## config.mk

```make
export PLATFORM = ihp-sg13g2
export DESIGN_NAME = instr_byte_packer_flat
export DESIGN_NICKNAME = d
export VERILOG_FILES = /design/src/rtl/instr_byte_packer_if.sv /design/src/rtl/instr_byte_packer.sv /design/src/flat_wrapper.sv
export SDC_FILE = /design/constraint.sdc
export NUM_CORES = 1
export LEC_CHECK = 0
export ABC_CLOCK_PERIOD_IN_PS = 1500
export BUFFER_PORTS_ARGS = -buffer_cell sg13g2_buf_2
export CAP_MARGIN = 20
export CORE_MARGIN = 24
export CORE_UTILIZATION = 50
export CTS_CLUSTER_DIAMETER = 80
export DETAILED_ROUTE_END_ITERATION = 8
export GPL_TIMING_DRIVEN = 0
export HOLD_SLACK_MARGIN = 0.02
export PLACE_DENSITY = 0.76
export SETUP_SLACK_MARGIN = 0.02
export SLEW_MARGIN = 20
export SYNTH_ARGS = -nofsm -noshare
export SYNTH_HDL_FRONTEND = slang
export SYNTH_SLANG_ARGS = --single-unit
```

## constraint.sdc

```tcl
create_clock -name clk -period 1.5 [get_ports clk]
set_input_delay 0 -clock clk [delete_from_list [all_inputs] [get_ports clk]]
set_output_delay 0 -clock clk [all_outputs]
set_load 0.005 [all_outputs]
```

## src/rtl/instr_byte_packer_if.sv

```systemverilog
// Byte-in / word-out handshake bundle for instr_byte_packer.
//   in_valid/in_byte/in_ready : upstream byte stream (valid/ready)
//   flush                     : close the current partial word
//   out_valid/out_word/out_count/out_ready : downstream word handoff
// master = producer/consumer side (testbench or neighbours), slave = packer.
interface instr_byte_packer_if;
  logic        in_valid;
  logic [7:0]  in_byte;
  logic        in_ready;
  logic        flush;
  logic        out_valid;
  logic [31:0] out_word;
  logic [2:0]  out_count;
  logic        out_ready;

  modport master (
    output in_valid, in_byte, flush, out_ready,
    input  in_ready, out_valid, out_word, out_count
  );

  modport slave (
    input  in_valid, in_byte, flush, out_ready,
    output in_ready, out_valid, out_word, out_count
  );
endinterface

```

## src/rtl/instr_byte_packer.sv

```systemverilog
// instr_byte_packer: packs an 8-bit byte stream into 32-bit instruction words.
// Ports:
//   clk, reset      : single clock, synchronous active-high reset
//   bus (slave)     : byte input handshake, flush, word output handshake
//   state_o [4:0]   : FSM state code (IDLE=2, COUNT=7, LAST=11)
//   word_cnt        : words handed off since reset, wraps
// Build option: define INSTR_ASM_BIG_ENDIAN_EN to place the first byte in
// out_word[31:24] instead of out_word[7:0].
module instr_byte_packer #(
  parameter int unsigned CNT_W    = 16,
  parameter logic [7:0]  PAD_BYTE = 8'h00
) (
  input  logic                 clk,
  input  logic                 reset,
  instr_byte_packer_if.slave   bus,
  output logic [4:0]           state_o,
  output logic [CNT_W-1:0]     word_cnt
);

  typedef enum logic [4:0] {
    S_IDLE  = 5'd2,
    S_COUNT = 5'd7,
    S_LAST  = 5'd11
  } state_t;

  localparam logic [31:0] PAD_WORD = {4{PAD_BYTE}};

  state_t           r_state;
  state_t           w_state_nxt;
  logic [2:0]       r_cnt;
  logic [2:0]       w_cnt_nxt;
  logic [31:0]      r_word;
  logic [31:0]      w_word_nxt;
  logic             r_out_valid;
  logic [CNT_W-1:0] r_word_cnt;
  logic             w_in_ready;
  logic             w_accept;
  logic             w_handoff;

  // Write byte b into lane k of word w (lane order depends on build).
  function automatic logic [31:0] put_lane(input logic [31:0] w,
                                           input logic [1:0]  k,
                                           input logic [7:0]  b);
    logic [31:0] r;
    r = w;
`ifdef INSTR_ASM_BIG_ENDIAN_EN
    case (k)
      2'd0:    r[31:24] = b;
      2'd1:    r[23:16] = b;
      2'd2:    r[15:8]  = b;
      default: r[7:0]   = b;
    endcase
`else
    case (k)
      2'd0:    r[7:0]   = b;
      2'd1:    r[15:8]  = b;
      2'd2:    r[23:16] = b;
      default: r[31:24] = b;
    endcase
`endif
    return r;
  endfunction

  assign w_accept  = bus.in_valid && w_in_ready;
  assign w_handoff = r_out_valid && bus.out_ready;

  // State register.
  always_ff @(posedge clk) begin
    if (reset) r_state <= S_IDLE;
    else       r_state <= w_state_nxt;
  end

  // Next-state, fill count and word assembly.
  always_comb begin
    w_state_nxt = r_state;
    w_cnt_nxt   = r_cnt;
    w_word_nxt  = r_word;
    case (r_state)
      S_IDLE: begin
        if (w_accept) begin
          w_word_nxt  = put_lane(PAD_WORD, 2'd0, bus.in_byte);
          w_cnt_nxt   = 3'd1;
          w_state_nxt = bus.flush ? S_LAST : S_COUNT;
        end
      end
      S_COUNT: begin
        if (w_accept) begin
          w_word_nxt  = put_lane(r_word, r_cnt[1:0], bus.in_byte);
          w_cnt_nxt   = 3'(r_cnt + 3'd1);
          w_state_nxt = (r_cnt == 3'd3 || bus.flush) ? S_LAST : S_COUNT;
        end else if (bus.flush) begin
          w_state_nxt = S_LAST;
        end
      end
      S_LAST: begin
        // Flush without handoff is ignored; the held word stays stable.
        if (w_handoff) begin
          if (w_accept) begin
            w_word_nxt  = put_lane(PAD_WORD, 2'd0, bus.in_byte);
            w_cnt_nxt   = 3'd1;
            w_state_nxt = bus.flush ? S_LAST : S_COUNT;
          end else begin
            w_cnt_nxt   = 3'd0;
            w_state_nxt = S_IDLE;
          end
        end
      end
      default: begin
        w_cnt_nxt   = 3'd0;
        w_state_nxt = S_IDLE;
      end
    endcase
  end

  // Byte-side ready: free in IDLE/COUNT, follows out_ready while a word waits.
  always_comb begin
    w_in_ready = 1'b0;
    case (r_state)
      S_IDLE, S_COUNT: w_in_ready = 1'b1;
      S_LAST:          w_in_ready = bus.out_ready;
      default:         w_in_ready = 1'b0;
    endcase
  end

  // Datapath and registered outputs.
  always_ff @(posedge clk) begin
    if (reset) begin
      r_cnt       <= 3'd0;
      r_word      <= 32'd0;
      r_out_valid <= 1'b0;
      r_word_cnt  <= '0;
    end else begin
      r_cnt       <= w_cnt_nxt;
      r_word      <= w_word_nxt;
      r_out_valid <= (w_state_nxt == S_LAST);
      if (w_handoff) r_word_cnt <= CNT_W'(r_word_cnt + 1'b1);
    end
  end

  assign bus.in_ready  = w_in_ready;
  assign bus.out_valid = r_out_valid;
  assign bus.out_word  = r_word;
  assign bus.out_count = r_cnt;
  assign state_o       = r_state;
  assign word_cnt      = r_word_cnt;

endmodule

```

## src/flat_wrapper.sv

```systemverilog
// flat-port wrapper written by rule: the top's interface ports become plain ports
module instr_byte_packer_flat 
#(
  parameter int unsigned CNT_W    = 16,
  parameter logic [7:0]  PAD_BYTE = 8'h00
)
  (clk, reset, state_o, word_cnt, bus_in_valid, bus_in_byte, bus_flush, bus_out_ready, bus_in_ready, bus_out_valid, bus_out_word, bus_out_count);
  instr_byte_packer_if bus_i ();
  input  logic clk;
  input  logic reset;
  output logic [4:0] state_o;
  output logic [CNT_W-1:0] word_cnt;
  input wire logic [$bits(bus_i.in_valid)-1:0] bus_in_valid;
  input wire logic [$bits(bus_i.in_byte)-1:0] bus_in_byte;
  input wire logic [$bits(bus_i.flush)-1:0] bus_flush;
  input wire logic [$bits(bus_i.out_ready)-1:0] bus_out_ready;
  output wire logic [$bits(bus_i.in_ready)-1:0] bus_in_ready;
  output wire logic [$bits(bus_i.out_valid)-1:0] bus_out_valid;
  output wire logic [$bits(bus_i.out_word)-1:0] bus_out_word;
  output wire logic [$bits(bus_i.out_count)-1:0] bus_out_count;
  assign bus_i.in_valid = bus_in_valid;
  assign bus_i.in_byte = bus_in_byte;
  assign bus_i.flush = bus_flush;
  assign bus_i.out_ready = bus_out_ready;
  assign bus_in_ready = bus_i.in_ready;
  assign bus_out_valid = bus_i.out_valid;
  assign bus_out_word = bus_i.out_word;
  assign bus_out_count = bus_i.out_count;
  instr_byte_packer #(.CNT_W(CNT_W), .PAD_BYTE(PAD_BYTE)) u_core (.clk(clk), .reset(reset), .bus(bus_i), .state_o(state_o), .word_cnt(word_cnt));
endmodule
```

==> summary.md, run 1 <==
The leading cell type in the layout, fill and taps excluded was sg13g2_buf_2. The detail route stage leaves a number of antenna-violating nets equal to 0. Dividing the detail-routed wire length by the instance count gives 23.3 um. The setup check on the worst reg-to-reg path leaves a slack of 0.17 ns. The total area inside the core boundary comes to 0.00995 mm2.

Each instance of the synthesized netlist takes up on average 17.7 um2. The number of cells on the worst reg-to-reg path is 8. The kind of end point of the critical path was a primary output. The flow inserted 0 tap cells.

The tools report the effective utilization at floorplan as 0.516. The logs give 71 for the count of pins on the block boundary and 2 for the maximum count of clock buffers along a single path. The first global-routing pass estimated 15900 um of wire. The Metal3 usage is 0.0955.

The share of the core filled with cells is 0.656. The global routing stage identified its most utilized layer as Metal2. The tools report the Metal4 track utilization from global routing as 0. The critical path arrival was 1.35 ns; the width of the chip was 149 um. For the required arrival time at the worst endpoint, the log shows 1.50 ns. The worst-margin pin slew works out to 0.280 ns.

The final route contains 2337 vias. The portion of the post-synthesis area used by sequential elements was 0.515. The logs give 169 for the count of routing violations after the opening detailed-route iteration and 4 for the number of detailed-route iterations in the first pass. Adding up every negative setup slack in the final design gives 0 ns. The maximum level of the CTS H-tree was 3. The library cells used most frequently in the layout, excluding fill and tap cells, are sg13g2_buf_2 (73), sg13g2_tiehi (55), sg13g2_dfrbpq_1 (52), sg13g2_buf_1 (29), sg13g2_nor2b_1 (28). The logs give 2429 for the number of global-route vias before repair and 0 for the final max-slew violation count. Final hold analysis gives a worst-case slack of 0.0283 ns. The tools report the placement row count as 26. The relative area change from synthesis to final layout works out to 27.1%. The number of instances in the synthesized netlist was 291. Across the routed clock network, the largest skew measured is 0.00555 ns. The logs give 0.00631 V for the worst IR drop on VDD and 243 nW for the leakage component of the power. The tools report the total global routing track utilization as 0.0643.

The flow ran to the end, and the final reports show no timing, DRC or antenna violations. Synthesis instantiated 33 different standard cells from the library. For this design the ratio of total power to cell area is 425 mW/mm2. In this run the worst path has a maximum fanout of 8. Clock-pin slew was measured on the worst setup and hold paths at 0.05 ns.

The tools report the post-layout total power as 2.77 mW. After detailed routing, the total wire length is 10300 um. The logs give 0 for the count of max-cap constraint violations and 9 for the maximum number of pins on one net before global-route repair. The class of the tightest hold or removal check is in2reg. The synthesized design spends more area on one cell type than any other, namely sg13g2_dfrbpq_1. The die covers 0.0223 mm2. The post-detailed-placement cell area is 0.00625 mm2. The run gives 54 as the TritonCTS sink count.

The maximum frequency from static timing analysis was 738 MHz; the area share of the largest cell type after synthesis was 0.515. The number of port buffers came out at 67. The worst hold path terminates at u_core.bus.out_word[1]. The launch instance of the worst min-delay path is bus_in_byte[1]. Detailed placement finished with a half-perimeter wire length of 8250 um.

The final layout contains 457 nets. The worst relative slew slack was 0.889; the height of the die was 149 um. Buffers inserted during clock tree synthesis total 9. Using the TritonRoute via totals, the vias-per-cell ratio works out to 5.26. For the final-report hold violation count, the log shows 0. The cell at the root of the clock tree was sg13g2_buf_4.

Number of antenna violations at the first check in global routing: 0. Startpoint of the lowest-slack register-to-register path: u_core.state_o[3]. The final cycle utilization of the critical path came out at 0.903.

In the synthesized netlist the dominant register cell turns out to be sg13g2_dfrbpq_1. The worst setup path is of the reg2out kind. The worst reg2reg path endpoint was u_core.word_cnt[12].

For the setup-violating endpoint count in the final report, the log shows 0. Summed over all layers, the global routing overflow is 0. The final standard cell area without fillers came out at 0.00653 mm2.

TritonCTS built the clock tree. The number of antenna diodes in the final layout is 0. The fraction of final layout cells sized beyond drive strength 1 was 0.225; the post-synthesis sequential element count was 54. In the routed design, unresolved DRC markers number 0. The tools report the Metal2 usage as 0.171. After synthesis, the cell types taking the most area are sg13g2_dfrbpq_1 (52%), sg13g2_mux2_1 (8.8%), sg13g2_nor2b_1 (4.9%). The later pin in the worst-skew pair is clocked with a latency of 0.24 ns. Setup repair after global routing left no endpoint under its margin. The number of warnings issued by yosys is 1.

The number of max-fanout violations in the final report was 0. The startpoint type of the worst setup path is a register. Post-synth design cell area: 0.00514 mm2. The routability congestion estimate from global placement was 0.512; the post-layout minimum cycle time was 1.35 ns. Count of cells along the worst hold path: 4.
## power breakdown
group	switching, mW	total (mW)	internal, mW
Combinational	0.133	0.255	0.121
Sequential	0.0142	1.99	1.97
Clock	0.306	0.531	0.226
Total	0.453	2.77	2.32
## registers in the layout, indices dropped and copies added (netlist names)
signal and count:
u_core.bus.out_word 32, u_core.word_cnt 16, u_core.state_o 3, u_core.bus.out_count 3
## stage by stage
stage                     cells  setup slack (ns)
after floorplan             345             0.403
after global placement      412             0.265
after detailed placement    428           -0.0704
after CTS                   442            0.0288
after global routing        444            0.0292
final                       444             0.146
## metal layers
metal,up-vias,wire (um),share of wire
Metal4,0,202,0.020
Metal2,1011,5810,0.56
Metal5,-,0,0
Metal3,52,4320,0.42
Metal1,1274,-,-
## logic make-up (layout without fill, tap and decap cells)
group,after synthesis,after routing,synth area share
simple gates,113,113,0.212
flops,54,54,0.515
buf+inv,43,142,0.0661
compound gates,39,39,0.0731
mux,25,25,0.0883
xor+xnor,15,15,0.0424
other cells,2,56,0.00283
## Yosys cell counts, types with 3 or more instances
master / n
sg13g2_xnor2_1: 11
sg13g2_buf_1: 15
sg13g2_nor3_1: 17
sg13g2_xor2_1: 4
sg13g2_o21ai_1: 18
sg13g2_inv_1: 19
sg13g2_nor2_1: 20
sg13g2_nand4_1: 6
sg13g2_nand3b_1: 4
sg13g2_mux2_1: 25
sg13g2_or3_1: 11
sg13g2_and3_1: 3
sg13g2_and2_1: 3
sg13g2_nor4_1: 5
sg13g2_nand2_1: 7
sg13g2_dfrbpq_1: 54
sg13g2_nand3_1: 3
sg13g2_a21oi_1: 15
sg13g2_buf_4: 3
sg13g2_buf_2: 4
sg13g2_nor2b_1: 28
## layout make-up
class                      instances  area [um2]
buffer                            24         236
clock buffer                       9         131
clock inverter                     2        10.9
fill                             516        3430
inverter                          19         103
multi-input combinational        192        2190
sequential                        54        2650
tie                               56         406
timing repair buffer              88         804
## repair_timing
item	4_1_cts	5_1_grt
resized for setup	3	11
setup buffers	1	2
pin swaps	0	2
hold buffers	2	0
hold endpoints to repair	3	0
endpoints found under the setup margin	23	29
## how the worst max path moves through the flow
stage,start,to,slack (ns)
finish,u_core.state_o[2],bus_in_ready,0.15
global route,u_core.state_o[2],bus_in_ready,0.03
CTS,u_core.state_o[2],bus_in_ready,0.03
floorplan,u_core.state_o[2],u_core.bus.out_word[2],0.40
detailed placement,u_core.state_o[2],u_core.bus.out_word[3],-0.07
global placement,u_core.state_o[3],u_core.word_cnt[15],0.26
## worst max-delay path, stage by stage, from the launching register on
cell             delay [ns]
sg13g2_dfrbpq_2        0.21
sg13g2_buf_8           0.07
sg13g2_buf_4           0.10
sg13g2_nor2b_2         0.05
sg13g2_a221oi_1        0.14
sg13g2_buf_2           0.12
sg13g2_buf_4           0.11
sg13g2_buf_2           0.09
sg13g2_buf_4           0.11
sg13g2_inv_1           0.03
sg13g2_buf_2           0.08
(Power assumes the default switching activity.)
==> run 2, diff against run 1 <==
ABC_CLOCK_PERIOD_IN_PS = 1600   (was 1500)
clock period = 1.6 ns   (was 1.5 ns; I/O delays follow)
==> run 2 against run 1 <==
  * Via count fell by 1.9%
  * Clock-buffer cell count did not move
  * Register-to-register slack barely moved
  * Power fell by 6.5%
  * Sequential power fell by 7%
  * Routed wire length fell by 1.5%
  * Sequential cell count did not move
  * Non-clock buffer count fell by 2
  * Critical path type unchanged
==> summary.md, run 2 (synthesis results as in run 1) <==
The run finished with clean final reports. The routability congestion estimate from global placement was 0.512 (unchanged). The count of max-cap constraint violations is 0 (unchanged), and the relative area change from synthesis to final layout is 25.5%. For the count of unresolved DRC violations after routing, the log shows 0 (unchanged). The class of the tightest hold or removal check was in2reg. For the maximum level of the CTS H-tree, the log shows 3 (unchanged).

The worst hold path terminates at u_core.bus.out_word[1]. The largest individual stage delay along the critical path comes from the cell sg13g2_dfrbpq_1. The width of the chip is 149 um (unchanged). The final cycle utilization of the critical path works out to 0.900. The wire length the detailed router placed on Metal2 came out at 5740 um (-1.3%).

Number of standard cells in the final layout excluding fillers: 442 (-0.45%). Maximum fanout encountered on the critical timing path: 8 (unchanged). The placement row count was 26 (unchanged). The top cell family by delay on the critical path is buffers and inverters. The logs give 0 ns (unchanged) for the setup TNS after final layout and 1.44 ns (+0.09 ns) for the critical path arrival. Height of the die: 149 um (unchanged). The maximum frequency from static timing analysis was 695 MHz.

The number of cell instances on the worst register-to-register path works out to 8 (unchanged). Busiest metal layer after global routing: Metal2. The wire length on Metal3 came out at 4260 um (-1.3%).

The run gives 9 (unchanged) as the maximum number of pins on one net before global-route repair. The clock latency reported for the late side of the worst-skew pair was 0.24 ns (about the same). The tools report the required arrival time at the worst endpoint as 1.60 ns (+0.10 ns).

The number of antenna violations at the first check in global routing was 0 (unchanged); the clock transition time at the flip-flop clock pins of the worst setup and hold paths was 0.05 ns (about the same). In the layout the commonest cells are sg13g2_buf_2 (73), sg13g2_tiehi (55), sg13g2_dfrbpq_1 (54), sg13g2_buf_1 (29), sg13g2_nor2b_1 (28). Worst-margin pin slew: 0.342 ns (+0.0624 ns).

For the register-to-register setup slack, the log shows 0.17 ns (about the same). The die area was 0.0223 mm2 (unchanged); the fraction of final layout cells sized beyond drive strength 1 was 0.206 (-0.0193). The run gives 194 (+15%) as the count of routing violations after the opening detailed-route iteration. The cell that appears most often on the critical path is sg13g2_buf_2. Walking the worst path, the cells encountered are buf_8 > buf_2 > nor2b_2 > a221oi_1 > buf_2 > buf_2 > buf_2 > buf_4 > inv_1 > buf_2. The effective utilization at floorplan was 0.516 (unchanged); the count of cells along the worst hold path was 4 (unchanged). The setup path with the least slack is of type reg2out. The final-report hold violation count was 0 (unchanged); the Metal4 track utilization from global routing was 0 (unchanged). The logs give 0 (unchanged) for the final max-slew violation count and 4 (unchanged) for the number of detailed-route iterations in the first pass. Worst relative slew slack: 0.864 (-0.0249). The cell sitting at the root of the clock tree is a sg13g2_buf_4. The post-layout minimum cycle time works out to 1.44 ns.

Setup repair after global routing left no endpoint under its margin. The tools report the maximum count of clock buffers along a single path as 2 (unchanged). The number of tap cells added at floorplan was 0 (unchanged). The logs give 0.0643 (about the same) for the total global routing track utilization and 10200 um (-1.5%) for the total length of routed wires. The startpoint of the lowest-slack register-to-register path is u_core.state_o[2]. The tools report the setup-violating endpoint count in the final report as 0 (unchanged). The TritonCTS sink count is 54 (unchanged).

The power density of the placed cells came out at 402 mW/mm2 (-5.2%). The number of vias in the routed layout is 2293 (-1.9%). The Metal2 usage is 0.171 (unchanged), and the routed length per placed instance is 23.0 um (-1.0%).

The leakage component of the power is 248 nW (+1.9%). The residual antenna-violating net count after detailed routing is 0 (unchanged). The number of diodes added for antenna fixing is 0 (unchanged), and the total half-perimeter wirelength after legalization and detailed placement is 8250 um (unchanged).

The wire length of the first global-routing pass was 15900 um (about the same). STA classifies the critical path startpoint as a register. The number of vias per cell after detailed routing is 5.19 (-1.4%), and the Metal3 usage is 0.0956 (+0.000160). The final clock skew is 0.00601 ns (+0.000457 ns), and the number of port buffers is 67 (unchanged). The placed cell count was 428 (unchanged). The tools report the worst reg2reg path endpoint as u_core.bus.out_word[3]. Worst IR drop on VDD: 0.00583 V (-7.6%).

TritonCTS built the clock tree. The net total in the final layout was 455 (-0.44%); the number of buffers inserted during clock tree synthesis was 9 (unchanged). The core outline area is 0.00995 mm2 (unchanged), and the Metal4 wire length is 183 um (-9.4%). The flip-flop count of the largest register, all copies and words added was 32 (unchanged); the count of filler cells inserted in the layout was 520 (+0.78%).

The delay of the slowest critical-path stage is 0.21 ns (about the same), and the overflow left after global routing is 0 (unchanged). The logs give 2427 (-0.082%) for the number of global-route vias before repair and 71 (unchanged) for the count of pins on the block boundary. The worst path buffer plus inverter count was 8 (unchanged).

Launch instance of the worst min-delay path: bus_in_byte[1]. STA classifies the critical path endpoint as a primary output. The number of max-fanout violations in the final report is 0 (unchanged).

Leaving out fill and tap cells, the most frequent cell in the layout is sg13g2_buf_2.
==> run 2: cell types whose count changed in the layout (fill, tap and decap cells not counted) <==
cell	change
sg13g2_buf_4	-2
sg13g2_dfrbpq_1	+2
sg13g2_dfrbpq_2	-2
sg13g2_nor3_1	+1
sg13g2_nor3_2	-1
sg13g2_nor4_1	+4
sg13g2_nor4_2	-4
==> run 2: where the power goes <==
part           switching, mW  internal (mW)
Combinational          0.125          0.111
Clock                  0.285          0.211
Sequential            0.0131           1.85
==> run 2: timing repair <==
action,in CTS,in global routing
endpoints found under the hold margin,3,0
setup buffers,0,1
hold buffers,2,0
gates resized for setup,2,2
endpoints found under the setup margin,7,13
==> run 2: layout make-up <==
cell class / instances / area, um2 / area share
Sequential cell: 54 / 2650 / 0.410
Multi-Input combinational cell: 192 / 2140 / 0.332
Timing Repair Buffer: 86 / 775 / 0.120
Tie cell: 56 / 406 / 0.0631
Buffer: 24 / 236 / 0.0366
Clock buffer: 9 / 131 / 0.0203
Inverter: 19 / 103 / 0.0160
Clock inverter: 2 / 10.9 / 0.00169
==> run 2: per-layer routing <==
metal   up-vias  share of wire
Metal1     1271              -
Metal3       36           0.42
Metal2      986           0.56
Metal4        0          0.018
Metal5        -              0
==> run 2: worst min-delay path: stages <==
cell,delay (ns)
sg13g2_buf_2,0.06
sg13g2_inv_1,0.04
sg13g2_or3_1,0.08
sg13g2_a21oi_1,0.05
==> run 2: through the flow <==
step | hold WS (ns) | cell area [um2] | total power [mW] | util | setup slack [ns]
final | 0.0301 | 6440 | 2.59 | 0.647 | 0.161
after global routing | 0.0204 | 6440 | 2.68 | 0.647 | 0.0242
after CTS | 0.0217 | 6430 | 2.60 | 0.646 | 0.0504
after detailed placement | 0.150 | 6250 | 2.11 | 0.628 | 0.0296
after global placement | 0.141 | 6140 | 2.10 | 0.616 | 0.365
after floorplan | 0.0587 | 5530 | 2.03 | - | 0.503
==> run 2: worst max path at each step <==
| stage | startpoint | to | slack [ns] | cells past startpoint |
|---|---|---|---|---|
| detailed placement | u_core.state_o[2] | u_core.bus.out_word[3] | 0.03 | 10 |
| global route | u_core.state_o[3] | u_core.word_cnt[11] | 0.02 | 8 |
| floorplan | u_core.state_o[2] | u_core.bus.out_word[2] | 0.50 | 7 |
| finish | u_core.state_o[2] | bus_in_ready | 0.16 | 10 |
| global placement | u_core.state_o[3] | u_core.word_cnt[15] | 0.36 | 6 |
| CTS | u_core.state_o[2] | bus_in_ready | 0.05 | 10 |
